<file path="src/rtl/reg_bus_arbiter.sv">
// reg_bus_arbiter: two-master round-robin arbiter and mux for the 8-bit register-file bus.
// Define REG_ARB_TIMEOUT_EN to force a handover after HOLD_MAX waiting cycles.
module reg_bus_arbiter #(
    parameter int          ADDR_W   = 8,
    parameter int          DATA_W   = 8,
    parameter logic [15:0] HOLD_MAX = 16'd256
) (
    input  logic              clk,
    input  logic              rst,
    input  logic              m0_req_i,
    output logic              m0_gnt_o,
    input  logic [ADDR_W-1:0] m0_addr_i,
    input  logic              m0_wen_i,
    input  logic [DATA_W-1:0] m0_wdata_i,
    input  logic              m0_ren_i,
    output logic [DATA_W-1:0] m0_rdata_o,
    input  logic              m1_req_i,
    output logic              m1_gnt_o,
    input  logic [ADDR_W-1:0] m1_addr_i,
    input  logic              m1_wen_i,
    input  logic [DATA_W-1:0] m1_wdata_i,
    input  logic              m1_ren_i,
    output logic [DATA_W-1:0] m1_rdata_o,
    output logic [ADDR_W-1:0] s_addr_o,
    output logic              s_wen_o,
    output logic [DATA_W-1:0] s_wdata_o,
    output logic              s_ren_o,
    input  logic [DATA_W-1:0] s_rdata_i,
    output logic              busy_o,
    output logic              owner_o,
    output logic              timeout_o
);
    typedef enum logic [1:0] {IDLE, OWN0, OWN1} state_t;
    state_t state, next;
    logic last_id, own_req, oth_req, expire, g0, g1;
    assign g0 = state == OWN0;
    assign g1 = state == OWN1;
    assign own_req = (g0 & m0_req_i) | (g1 & m1_req_i);
    assign oth_req = (g0 & m1_req_i) | (g1 & m0_req_i);
`ifdef REG_ARB_TIMEOUT_EN
    logic [15:0] hold_cnt;
    logic        tmo_q;
    assign expire = own_req & oth_req & (hold_cnt == HOLD_MAX - 16'd1);
    always_ff @(posedge clk or negedge rst) begin
        if (!rst) begin
            hold_cnt <= '0;
            tmo_q    <= 1'b0;
        end else begin
            hold_cnt <= (next != state || !oth_req) ? '0 : hold_cnt + {15'd0, hold_cnt != 16'hFFFF};
            tmo_q    <= expire;
        end
    end
    assign timeout_o = tmo_q;
`else
    logic unused_hold;
    assign unused_hold = ^HOLD_MAX;
    assign expire = 1'b0;
    assign timeout_o = 1'b0;
`endif
    always_comb begin
        next = IDLE;
        if (state == IDLE)
            next = (m0_req_i & m1_req_i) ? (last_id ? OWN0 : OWN1) : m0_req_i ? OWN0 : m1_req_i ? OWN1 : IDLE;
        else
            next = (own_req & ~expire) ? state : oth_req ? (g0 ? OWN1 : OWN0) : IDLE;
    end
    always_ff @(posedge clk or negedge rst) begin
        if (!rst) begin
            state   <= IDLE;
            last_id <= 1'b1;
        end else begin
            state   <= next;
            last_id <= next == OWN0 ? 1'b0 : next == OWN1 ? 1'b1 : last_id;
        end
    end
    assign m0_gnt_o   = g0;
    assign m1_gnt_o   = g1;
    assign busy_o     = g0 | g1;
    assign owner_o    = g1;
    assign s_addr_o   = g0 ? m0_addr_i : g1 ? m1_addr_i : '0;
    assign s_wdata_o  = g0 ? m0_wdata_i : g1 ? m1_wdata_i : '0;
    assign s_wen_o    = (g0 & m0_wen_i) | (g1 & m1_wen_i);
    assign s_ren_o    = (g0 & m0_ren_i) | (g1 & m1_ren_i);
    assign m0_rdata_o = g0 ? s_rdata_i : '0;
    assign m1_rdata_o = g1 ? s_rdata_i : '0;
endmodule

</file>
<file path="config.mk">
export PLATFORM = ihp-sg13g2
export DESIGN_NAME = reg_bus_arbiter
export DESIGN_NICKNAME = d
export VERILOG_FILES = /design/src/rtl/reg_bus_arbiter.sv
export SDC_FILE = /design/constraint.sdc
export NUM_CORES = 1
export LEC_CHECK = 0
export BUFFER_PORTS_ARGS = -buffer_cell sg13g2_buf_2
export CORE_AREA = 35 35 98 101
export DETAILED_ROUTE_END_ITERATION = 8
export DIE_AREA = 0 0 133 136
export SYNTH_ARGS = -nofsm -noshare
export SYNTH_HDL_FRONTEND = slang
export SYNTH_SLANG_ARGS = --single-unit
</file>
<file path="constraint.sdc">
create_clock -name clk -period 0.8 [get_ports clk]
set_input_delay 0.04 -clock clk [delete_from_list [all_inputs] [get_ports clk]]
set_output_delay 0.04 -clock clk [all_outputs]
set_load 0.02 [all_outputs]
</file>
# [Word level (Yosys, flattened, before mapping)]
# Index checks and enable logic that the tools add are counted.
# Widths: inputs -> output; s select.
[op_classes] n_reduce_logical=2 n_mul=0 n_eq_ne=4 magnitude_cmp=0 n_bitwise=14 mux=16 shift=0 div=0 add_sub_neg=0
[op_table] op="$mux 8" n=6
[op_table] op="$mux 2" n=8
[op_table] op="$and 1x1->1" n=9
[op_table] op="$or 1x1->1" n=5
[op_table] op="$eq 2x1->1 const B" n=2
[op_table] op="$eq 2x2->1 const B" n=2
[op_table] op="$logic_not 2->1" n=1
[op_table] op="$mux 1" n=2
[op_table] op="$reduce_bool 2->1" n=1
[word_totals] in_bits=48 out_inout_bits=39 mem_bits_ro=0 mem_bits_rw=0 latchBits=0 wordCells=38 memories=0 ff_bits=3

# [Logic depth before layout (Yosys ltp)]
# Gate-level depths: netlist (run 1).
[logic_depth] ltp_word=9 depth_mapped=5 mapped_depth_nobuf=3

# [Least setup slack after synthesis (run 1)]
# No wires, ideal clock.
[synth_path] kind="flip-flop to output port" startpoint="register state[0]" endpoint="output port m0_rdata_o[0]" stages_incl_launch_ff=5 slack_ns=0.103 t_arrival_ns=0.657 n_path_buf=2 required_time_ns=0.760 cell_sequence="dfrbpq_1 -> nor2b_2 -> buf_8 -> buf_8 -> and2_1"
[synth_between] elab_chain_len=2
[synth_rtl] item="start, declared" line="34" rtl="state_t state, next;"
[synth_rtl] item="start signal, assigned" line="72" rtl="state <= next;"
[synth_rtl] item="$eq 2x1->1" line="36" rtl="assign g0 = state == OWN0;"
[synth_rtl] item="named net m0_gnt_o" line="11" rtl="output logic m0_gnt_o,"
[synth_rtl] item="$mux 8" line="84" rtl="assign m0_rdata_o = g0 ? s_rdata_i : '0;"
[synth_rtl] item="end, declared" line="16" rtl="output logic [DATA_W-1:0] m0_rdata_o,"
# The timed path passes the listed nets, and every way through them passes these cells.

# [Final worst setup path (run 1)]
[layout_path] startpoint="register state[0]" endpoint="output port s_wdata_o[0]"
[layout_between] elab_chain_len=3 elab_cells_between_ends=4 classes_between="eq/ne (2); mux (2)"
[layout_rtl] item="$eq 2x2->1" line="37" rtl="assign g1 = state == OWN1;"
[layout_rtl] item="$mux 8" line="81" rtl="assign s_wdata_o = g0 ? m0_wdata_i : g1 ? m1_wdata_i : '0;"
[layout_rtl] item="$mux 8 (*)" line="81"
[layout_rtl] item="end, declared" line="26" rtl="output logic [DATA_W-1:0] s_wdata_o,"
# Every way passes the cells marked *; elsewhere a longest branch is shown, timed or not.

==> results.json, run 1 <==
{
  "yosys.area.top_type": "a22oi_1",
  "final_hold_viol_count": 0,
  "cts_tree": "built",
  "synth_nets": 128,
  "wirelength_um": 5864,
  "tns_ns": -2.284,
  "clk_latency_ns": 0.13,
  "status": "complete, but fails checks",
  "antenna_found_initial": 0,
  "violations": "setup timing",
  "stdcell_area_sq_um": 1923,
  "grt-ovfl-total": 0,
  "cp_max_fo": 7,
  "cts.clk_slew.worst_paths_ns": 0.03,
  "min_to": "state[0]",
  "worstMarginPinSlew_ns": 0.1190,
  "r2r-start": "state[0]",
  "die_h_um": 136,
  "grt_usage_pct": 4.024,
  "nets": 229,
  "cp.required_ns": 0.76,
  "max_freq_mhz": 1124,
  "clockRootBuffer": "buf_2",
  "rsz0062_at_grt": "yes",
  "powerDensity_nw_per_um2": 655.3,
  "tapCellCount": 0,
  "io_buffers": 85,
  "post_drt_wl_per_cell_um": 32.58,
  "p_total_mw": 1.260,
  "worstSetupPathType": "reg -> out",
  "io_pins": 87,
  "finClkSkew_ns": 0.0008388,
  "regArea_sq_um": 150.6,
  "slew_viol_final": 0,
  "hold_path.class": "in -> reg",
  "avgSynthCellArea_sq_um": 11.50,
  "layout_commonest_cell": "buf_2",
  "initial_utilization_pct": 24.19,
  "gpl.final_weighted_congestion": 0.6076,
  "fp.dieW_um": 133,
  "end_kind": "output port",
  "drive_gt1_share_pct": 58.33,
  "min_path_cells": 2,
  "grt_max_degree": 9,
  "r2r_slack_ns": 0.06,
  "synth.top_cell.area_share_pct": 21.24,
  "first_pass_iters": 4,
  "mostFrequentLayoutCells": "buf_2, inv_1, a22oi_1",
  "power.leakage_nw": 137.6,
  "vdd.ir_drop.worst_uv": 4230,
  "vias": 828,
  "dp.final_hpwl_um": 5193,
  "antennaDiodeCount": 0,
  "critPathLaunchType": "flip-flop",
  "coreArea_sq_um": 3803,
  "syn_area_sq_um": 919.9,
  "startpoint": "state[0]",
  "drt_iter0_markers": 20,
  "hold_ws_ns": 0.07603,
  "clockBufferDepth": 2,
  "yosys-top-cells-area": "a22oi_1, and2_1, dfrbpq_1",
  "yosys_register_bits": 3,
  "drc": 0,
  "maxCapViolCount": 0,
  "min_from": "m0_req_i",
  "ys_seq_area_share_pct": 15.99,
  "first_global_vias": 864,
  "ff2ff_path_depth": 5,
  "vias_per_cell": 4.600,
  "cts-htree-levels": 1,
  "yosys_warnings": 1,
  "arrival_ns": 0.85,
  "grt_pass1_wl_um": 7372,
  "antenna_left": 0,
  "ys_types": 15,
  "cts_made_buffers": 3,
  "n_fill_cell": 235,
  "slew_headroom_pct": 95.26,
  "multiInputGateArea_sq_um": 484.4,
  "dp_slack_ns": 0.01637,
  "timing.rr.end": "state[0]",
  "placed_area_sq_um": 1593,
  "period_needed_ns": 0.8895,
  "setup_viol": 35,
  "syn_inst": 80,
  "drv_fanout": 0,
  "fin_ws_ns": -0.08952,
  "syn_to_final_growth_pct": 109.1,
  "rows": 16,
  "finalCritPeriodShare_pct": 111.2,
  "die-area_sq_um": 18090,
  "cts.sinks": 3
}
-- stage by stage --
stage,util [%],cells
finish,50.57,180
global route,50.57,180
CTS,50.19,180
detailed placement,41.89,167
global placement,41.89,167
floorplan,-,80
-- flip-flops by register name (all words and copies together) (netlist names) --
signal and flops:
last_id 1, state 2
-- synth_stat cells (all sizes together) --
library cell and instances:
a22oi 18, inv 19, nor2b 5, o21ai 3, buf 8, tielo 1
nor2 1, and2 17, dfrbpq 3, or2 3, a21oi 2
-- kinds of logic after synthesis --
logic type,share of synthesized area (%)
buf+inv,30.59
simple gates,26.45
compound gates,26.18
flops,15.99
other cells,0.7895
-- how the worst max path moves through the flow --
stage / to / cells after the start
after global placement: s_addr_o[7] / 5
after global routing: s_addr_o[1] / 6
after CTS: s_wdata_o[0] / 6
after floorplan: m0_rdata_o[0] / 4
after detailed placement: s_addr_o[2] / 5
final: s_wdata_o[0] / 6
-- power by group --
group | internal, mW | switching, mW
sequential | 0.238 | 0.0101
combinational | 0.460 | 0.429
clock | 0.0767 | 0.0458
-- what timing repair did --
| item | CTS | global route |
|---|---|---|
| endpoints found under the setup margin | 35 | 40 |
| setup buffers | 10 | 3 |
| pin swaps | 9 | 2 |
| endpoints found under the hold margin | 0 | 0 |
| resized for setup | 23 | 2 |
| hold buffers | 0 | 0 |
-- critical path, cell delays in order (launching register included) --
cell,delay (ns)
dfrbpq_2,0.18
buf_2,0.07
nor2b_2,0.11
buf_4,0.15
a22oi_1,0.07
inv_1,0.04
buf_2,0.10
-- routing by layer --
| metal | routed length [um] | vias up | GRT usage [%] | part of all wire [%] |
|---|---|---|---|---|
| Metal3 | 2540 | 10 | 6.469 | 43 |
| Metal1 | - | 455 | - | - |
| Metal4 | 70 | 0 | 0 | 1.2 |
| Metal2 | 3253 | 363 | 10.04 | 55 |
| Metal5 | 0 | - | 0 | 0 |
-- layout make-up --
cell class,instances,area share [%]
flip-flops and latches,3,7.830
tie cells,1,0.3774
inverters,19,5.377
clock buffers,3,1.415
clock inverters,1,0.2830
repair buffers,104,59.53
multi-input cells,49,25.19
No activity file was read; power rests on OpenSTA's default activity.
==> run 2, diff against run 1 <==
==> constraint.sdc (replaced) <==
create_clock -name clk -period 0.8 [get_ports clk]
set_input_delay 0.04 -clock clk [delete_from_list [all_inputs] [get_ports clk]]
set_output_delay 0.04 -clock clk [all_outputs]
set_load 0.01 [all_outputs]
==> results.json, run 2 (synthesis results as in run 1) <==
{
  "status": "complete, but fails checks",
  "violations": "setup timing",
  "setup_viol": 35,
  "cts-htree-levels": 1,
  "io_pins": 87,
  "die-area_sq_um": 18090,
  "drive_gt1_share_pct": 59.44,
  "fin_cells": 180,
  "drv_fanout": 0,
  "grt_usage_pct": 4.029,
  "cp_max_fo": 8,
  "wirelength_um": 5918,
  "slew_viol_final": 0,
  "power.leakage_nw": 137.2,
  "worstSetupPathType": "reg -> out",
  "grt_max_degree": 9,
  "drt-metal2-wl_um": 3360,
  "top_regs": "state: 2 flops, last_id: 1 flops",
  "tapCellCount": 0,
  "cts.clk_slew.worst_paths_ns": 0.03,
  "finalCritPeriodShare_pct": 109.9,
  "hold_path.class": "in -> reg",
  "period_needed_ns": 0.8795,
  "cp.required_ns": 0.76,
  "n_fill_cell": 236,
  "drt_iter0_markers": 55,
  "cts_made_buffers": 3,
  "dp.final_hpwl_um": 5338,
  "layout_commonest_cell": "buf_2",
  "max_freq_mhz": 1137,
  "rsz0062_at_grt": "yes",
  "wl_metal3_um": 2531,
  "vias": 859,
  "regMostFlops": "state",
  "cp_top_family": "buffers and inverters",
  "dp_slack_ns": -0.01314,
  "dp_cells": 168,
  "hold_ws_ns": 0.06609,
  "vdd.ir_drop.worst_uv": 4980,
  "io_buffers": 85,
  "nets": 229,
  "wl_metal4_um": 26,
  "mostFrequentLayoutCells": "buf_2, inv_1, a22oi_1",
  "critPathLaunchType": "flip-flop",
  "powerDensity_nw_per_um2": 615.4,
  "critPathSlowestCell": "dfrbpq_2",
  "first_global_vias": 845,
  "maxCapViolCount": 0,
  "drc": 0,
  "antenna_found_initial": 0,
  "largest_reg_flops": 2,
  "clk_latency_ns": 0.14,
  "placed_area_sq_um": 1598,
  "finClkSkew_ns": 0.001154,
  "rows": 16,
  "slowest_delay_ns": 0.18,
  "worst-path-buf-inv": 4,
  "coreArea_sq_um": 3803,
  "antenna_left": 0,
  "first_pass_iters": 4,
  "slew_headroom_pct": 95.72,
  "vias_per_cell": 4.772,
  "fin_ws_ns": -0.07954,
  "fp.dieW_um": 133,
  "cts_tree": "built",
  "initial_utilization_pct": 24.19,
  "arrival_ns": 0.84,
  "clockBufferDepth": 2,
  "end_kind": "output port",
  "stdcell_area_sq_um": 1901,
  "gpl.final_weighted_congestion": 0.6025,
  "clockRootBuffer": "buf_2",
  "crit_chain": "nor2b_2, buf_1, buf_8, a22oi_1, inv_1, buf_2",
  "cts.sinks": 3,
  "post_drt_wl_per_cell_um": 32.88,
  "grt-ovfl-total": 0,
  "grt_pass1_wl_um": 7336,
  "die_h_um": 136,
  "antennaDiodeCount": 0,
  "worstMarginPinSlew_ns": 0.1073,
  "final_hold_viol_count": 0,
  "syn_to_final_growth_pct": 106.7,
  "hold_buffers": 0
}
## run 2: cell types whose count changed in the layout (fill, tap and decap cells not counted)
cell / previous run / this run
buf_1: 7 / 5
buf_16: 0 / 2
buf_2: 84 / 92
buf_4: 2 / 0
buf_8: 14 / 8
## run 2: final timing paths
path | start | endpoint | slack (ns) | cells after the start
worst min-delay path | m0_req_i | state[0] | 0.07 | 2
worst max register to register | state[0] | state[0] | 0.07 | 5
max in group asynchronous | rst | state[0] | 0.69 | 1
worst min register to register | last_id | last_id | 0.31 | 2
worst max-delay path | state[0] | s_wdata_o[7] | -0.08 | 6
min in group asynchronous | rst | state[1] | 0.09 | 1
## run 2: power by group
part | switching (mW) | internal, mW
combinational | 0.347 | 0.445
sequential | 0.0113 | 0.238
clock | 0.0520 | 0.0769
## run 2: what timing repair did
item | in CTS | in global routing
resized for setup | 16 | 9
setup buffers | 5 | 4
pin swaps | 25 | 15
setup endpoints to repair | 37 | 39
## run 2: metrics by stage
step | power (mW) | TNS, ns | utilization (%)
floorplan | 0.6120 | 0 | -
global placement | 0.8401 | 0 | 42.03
detailed placement | 0.8606 | -0.09829 | 42.03
CTS | 1.093 | -2.392 | 46.90
global route | 1.241 | -3.768 | 50.00
finish | 1.170 | -2.019 | 50.00
## run 2: area by class of cell
type | count | area, sq um | area share, %
repair buffers | 104 | 1123 | 59.06
clock inverters | 1 | 5.443 | 0.2863
flip-flops and latches | 3 | 150.6 | 7.920
tie cells | 1 | 7.258 | 0.3817
clock buffers | 3 | 27.22 | 1.431
multi-input cells | 49 | 484.4 | 25.48
inverters | 19 | 103.4 | 5.439
## run 2: per-layer routing
layer / GRT usage, % / vias up / share of wire (%)
Metal2: 10.42 / 390 / 57
Metal3: 6.195 / 12 / 43
Metal4: 0 / 0 / 0.44
Metal5: 0 / - / 0
Metal1: - / 457 / -
==> run 3, diff against run 2 <==
Settings changed: ABC_AREA from default to 1, SETUP_SLACK_MARGIN from default to 0.3.
==> results.json, run 3 <==
{
  "status": "complete, but fails checks",
  "violations": "setup timing",
  "antenna_left": 0,
  "vias_per_cell": 4.488,
  "grt-ovfl-total": 0,
  "cts.clk_slew.worst_paths_ns": 0.03,
  "yosys-top-cells-area": "nand2_1, inv_1, o21ai_1",
  "hold_ws_ns": 0.09107,
  "crit_chain": "inv_4, nor2_2, buf_8, inv_8, buf_8, nor2_2, buf_2",
  "vdd.ir_drop.worst_uv": 5678,
  "cts_made_buffers": 3,
  "clockBufferDepth": 2,
  "combPwrFrac_pct": 71.2,
  "nets": 256,
  "cp_top_family": "buffers and inverters",
  "yosysMostFrequentCell": "inv_1",
  "period_needed_ns": 0.8716,
  "end_kind": "output port",
  "fp.dieW_um": 133,
  "yosys_register_bits": 3,
  "initial_utilization_pct": 26.81,
  "power_switching_uw": 547.7,
  "drv_fanout": 0,
  "first_pass_iters": 4,
  "post_drt_wl_per_cell_um": 29.87,
  "r2r-start": "state[0]",
  "startpoint": "state[0]",
  "hold_path.class": "in -> async",
  "vias": 929,
  "antenna_found_initial": 0,
  "slew_headroom_pct": 96.08,
  "cts-htree-levels": 1,
  "yosys_warnings": 1,
  "synth_nets": 157,
  "ff2ff_path_depth": 5,
  "ys_seq_area_share_pct": 14.41,
  "finClkSkew_ns": 0.001156,
  "critPathSlowestCell": "dfrbpq_2",
  "yosys.area.top_type": "nand2_1",
  "finalCritPeriodShare_pct": 109.0,
  "die_h_um": 136,
  "setup_viol": 23,
  "first_global_vias": 933,
  "synthFlopType": "dfrbpq_1",
  "layout_commonest_cell": "buf_2",
  "die-area_sq_um": 18090,
  "grt_usage_pct": 4.284,
  "rows": 16,
  "antennaDiodeCount": 0,
  "power_frac_clock_pct": 9.1,
  "syn_inst": 109,
  "fin_ws_ns": -0.07161,
  "n_fill_cell": 235,
  "regArea_sq_um": 150.6,
  "ys_types": 14,
  "cts_tree": "built",
  "cp_max_fo": 7,
  "coreArea_sq_um": 3803,
  "drive_gt1_share_pct": 65.22,
  "switching_share_pct": 40.84,
  "io_buffers": 85,
  "tns_ns": -0.8225,
  "slowest_delay_ns": 0.20,
  "pwr-share-seq_pct": 19.7,
  "power.leakage_nw": 125.6,
  "path_depth": 7,
  "drc": 0,
  "final_hold_viol_count": 0,
  "grt_pass1_wl_um": 7869,
  "mostFrequentLayoutCells": "buf_2, inv_1, nor2_2",
  "synth.top_cell.area_share_pct": 17.08,
  "slew_viol_final": 0,
  "gpl.final_weighted_congestion": 0.5969,
  "tapCellCount": 0,
  "placed_area_sq_um": 1798,
  "largest_reg_flops": 2,
  "worst-path-buf-inv": 5,
  "cts.sinks": 3,
  "arrival_ns": 0.83,
  "rsz0062_at_grt": "yes",
  "regMostFlops": "state",
  "p_int_uw": 793.4,
  "max_freq_mhz": 1147,
  "synth_common_cells": "inv_1, nand2_1, nor2_1",
  "io_pins": 87,
  "maxCapViolCount": 0,
  "syn_to_final_growth_pct": 104.4,
  "grt_max_degree": 9,
  "stdcell_area_sq_um": 2085,
  "powerDensity_nw_per_um2": 643.3,
  "drt_iter0_markers": 37,
  "top_regs": "state: 2 flops, last_id: 1 flops",
  "clockRootBuffer": "buf_2",
  "multiInputGateArea_sq_um": 629.6,
  "dp.final_hpwl_um": 5306,
  "avgSynthCellArea_sq_um": 9.355,
  "hold_buffers": 0,
  "worstMarginPinSlew_ns": 0.09834,
  "cp.required_ns": 0.76,
  "dp_slack_ns": -0.007365,
  "clk_latency_ns": 0.13,
  "critPathLaunchType": "flip-flop",
  "worstSetupPathType": "reg -> out",
  "wirelength_um": 6184,
  "syn_area_sq_um": 1020
}
-- run 3: cell count changes after synthesis, moves of 2 or more --
cell,previous run,this run
a21oi_1,2,0
a22oi_1,18,0
and2_1,17,0
inv_1,19,31
nand2_1,0,24
nor2_1,1,20
nor2b_1,3,0
nor2b_2,2,0
o21ai_1,3,18
or2_1,2,0
-- run 3: worst register-to-register path, stage by stage (launching register included) --
cell and delay [ns]:
dfrbpq_2 0.19, buf_1 0.11, nor2_2 0.08, nor2_2 0.05, nor2_2 0.06, nand2_1 0.05
-- run 3: power by group through the flow --
stage	registers, mW	logic (mW)	clock network, mW
finish	0.264	0.955	0.122
global route	0.267	1.02	0.133
CTS	0.263	0.898	0.125
detailed placement	0.269	0.739	0
global placement	0.267	0.727	0
floorplan	0.265	0.431	0
-- run 3: final timing paths --
path,endpoint,slack (ns)
max in group asynchronous,state[0],0.69
worst max-delay path,m0_rdata_o[4],-0.07
worst min register to register,last_id,0.30
worst min-delay path,last_id,0.09
min in group clk,state[1],0.09
worst max register to register,last_id,0.14
-- run 3: repair_timing --
action	in CTS	in global routing
resized for setup	25	4
setup buffers	4	3
pin swaps	3	3
endpoints found under the setup margin	41	41
-- run 3: through the flow --
step	std cells	util [%]	power (mW)
2_1_floorplan	109	-	0.6964
3_5_place_dp	196	47.28	1.007
5_1_grt	207	54.82	1.419
4_1_cts	204	53.24	1.287
3_3_place_gp	196	47.28	0.9944
6_report	207	54.82	1.341
-- run 3: logic make-up after synthesis --
group,Yosys count,synth area share [%]
flip-flops,3,14.41
other,1,0.7117
AO/OA/AOI/OAI,18,16.01
buffers and inverters,40,34.52
AND/OR/NAND/NOR,47,34.34
-- run 3: cell type report --
class,instances,area share (%)
Tie cell,1,0.3481
Timing Repair Buffer,101,50.57
Multi-Input combinational cell,65,30.20
Clock buffer,3,1.305
Sequential cell,3,7.224
Inverter,33,10.10
Clock inverter,1,0.2611
-- run 3: layer usage --
| layer | track usage, % | share of wire, % | wire [um] |
|---|---|---|---|
| Metal3 | 8.423 | 53 | 3297 |
| Metal4 | 0 | 0.16 | 10 |
| Metal5 | 0 | 0 | 0 |
| Metal2 | 8.697 | 47 | 2877 |
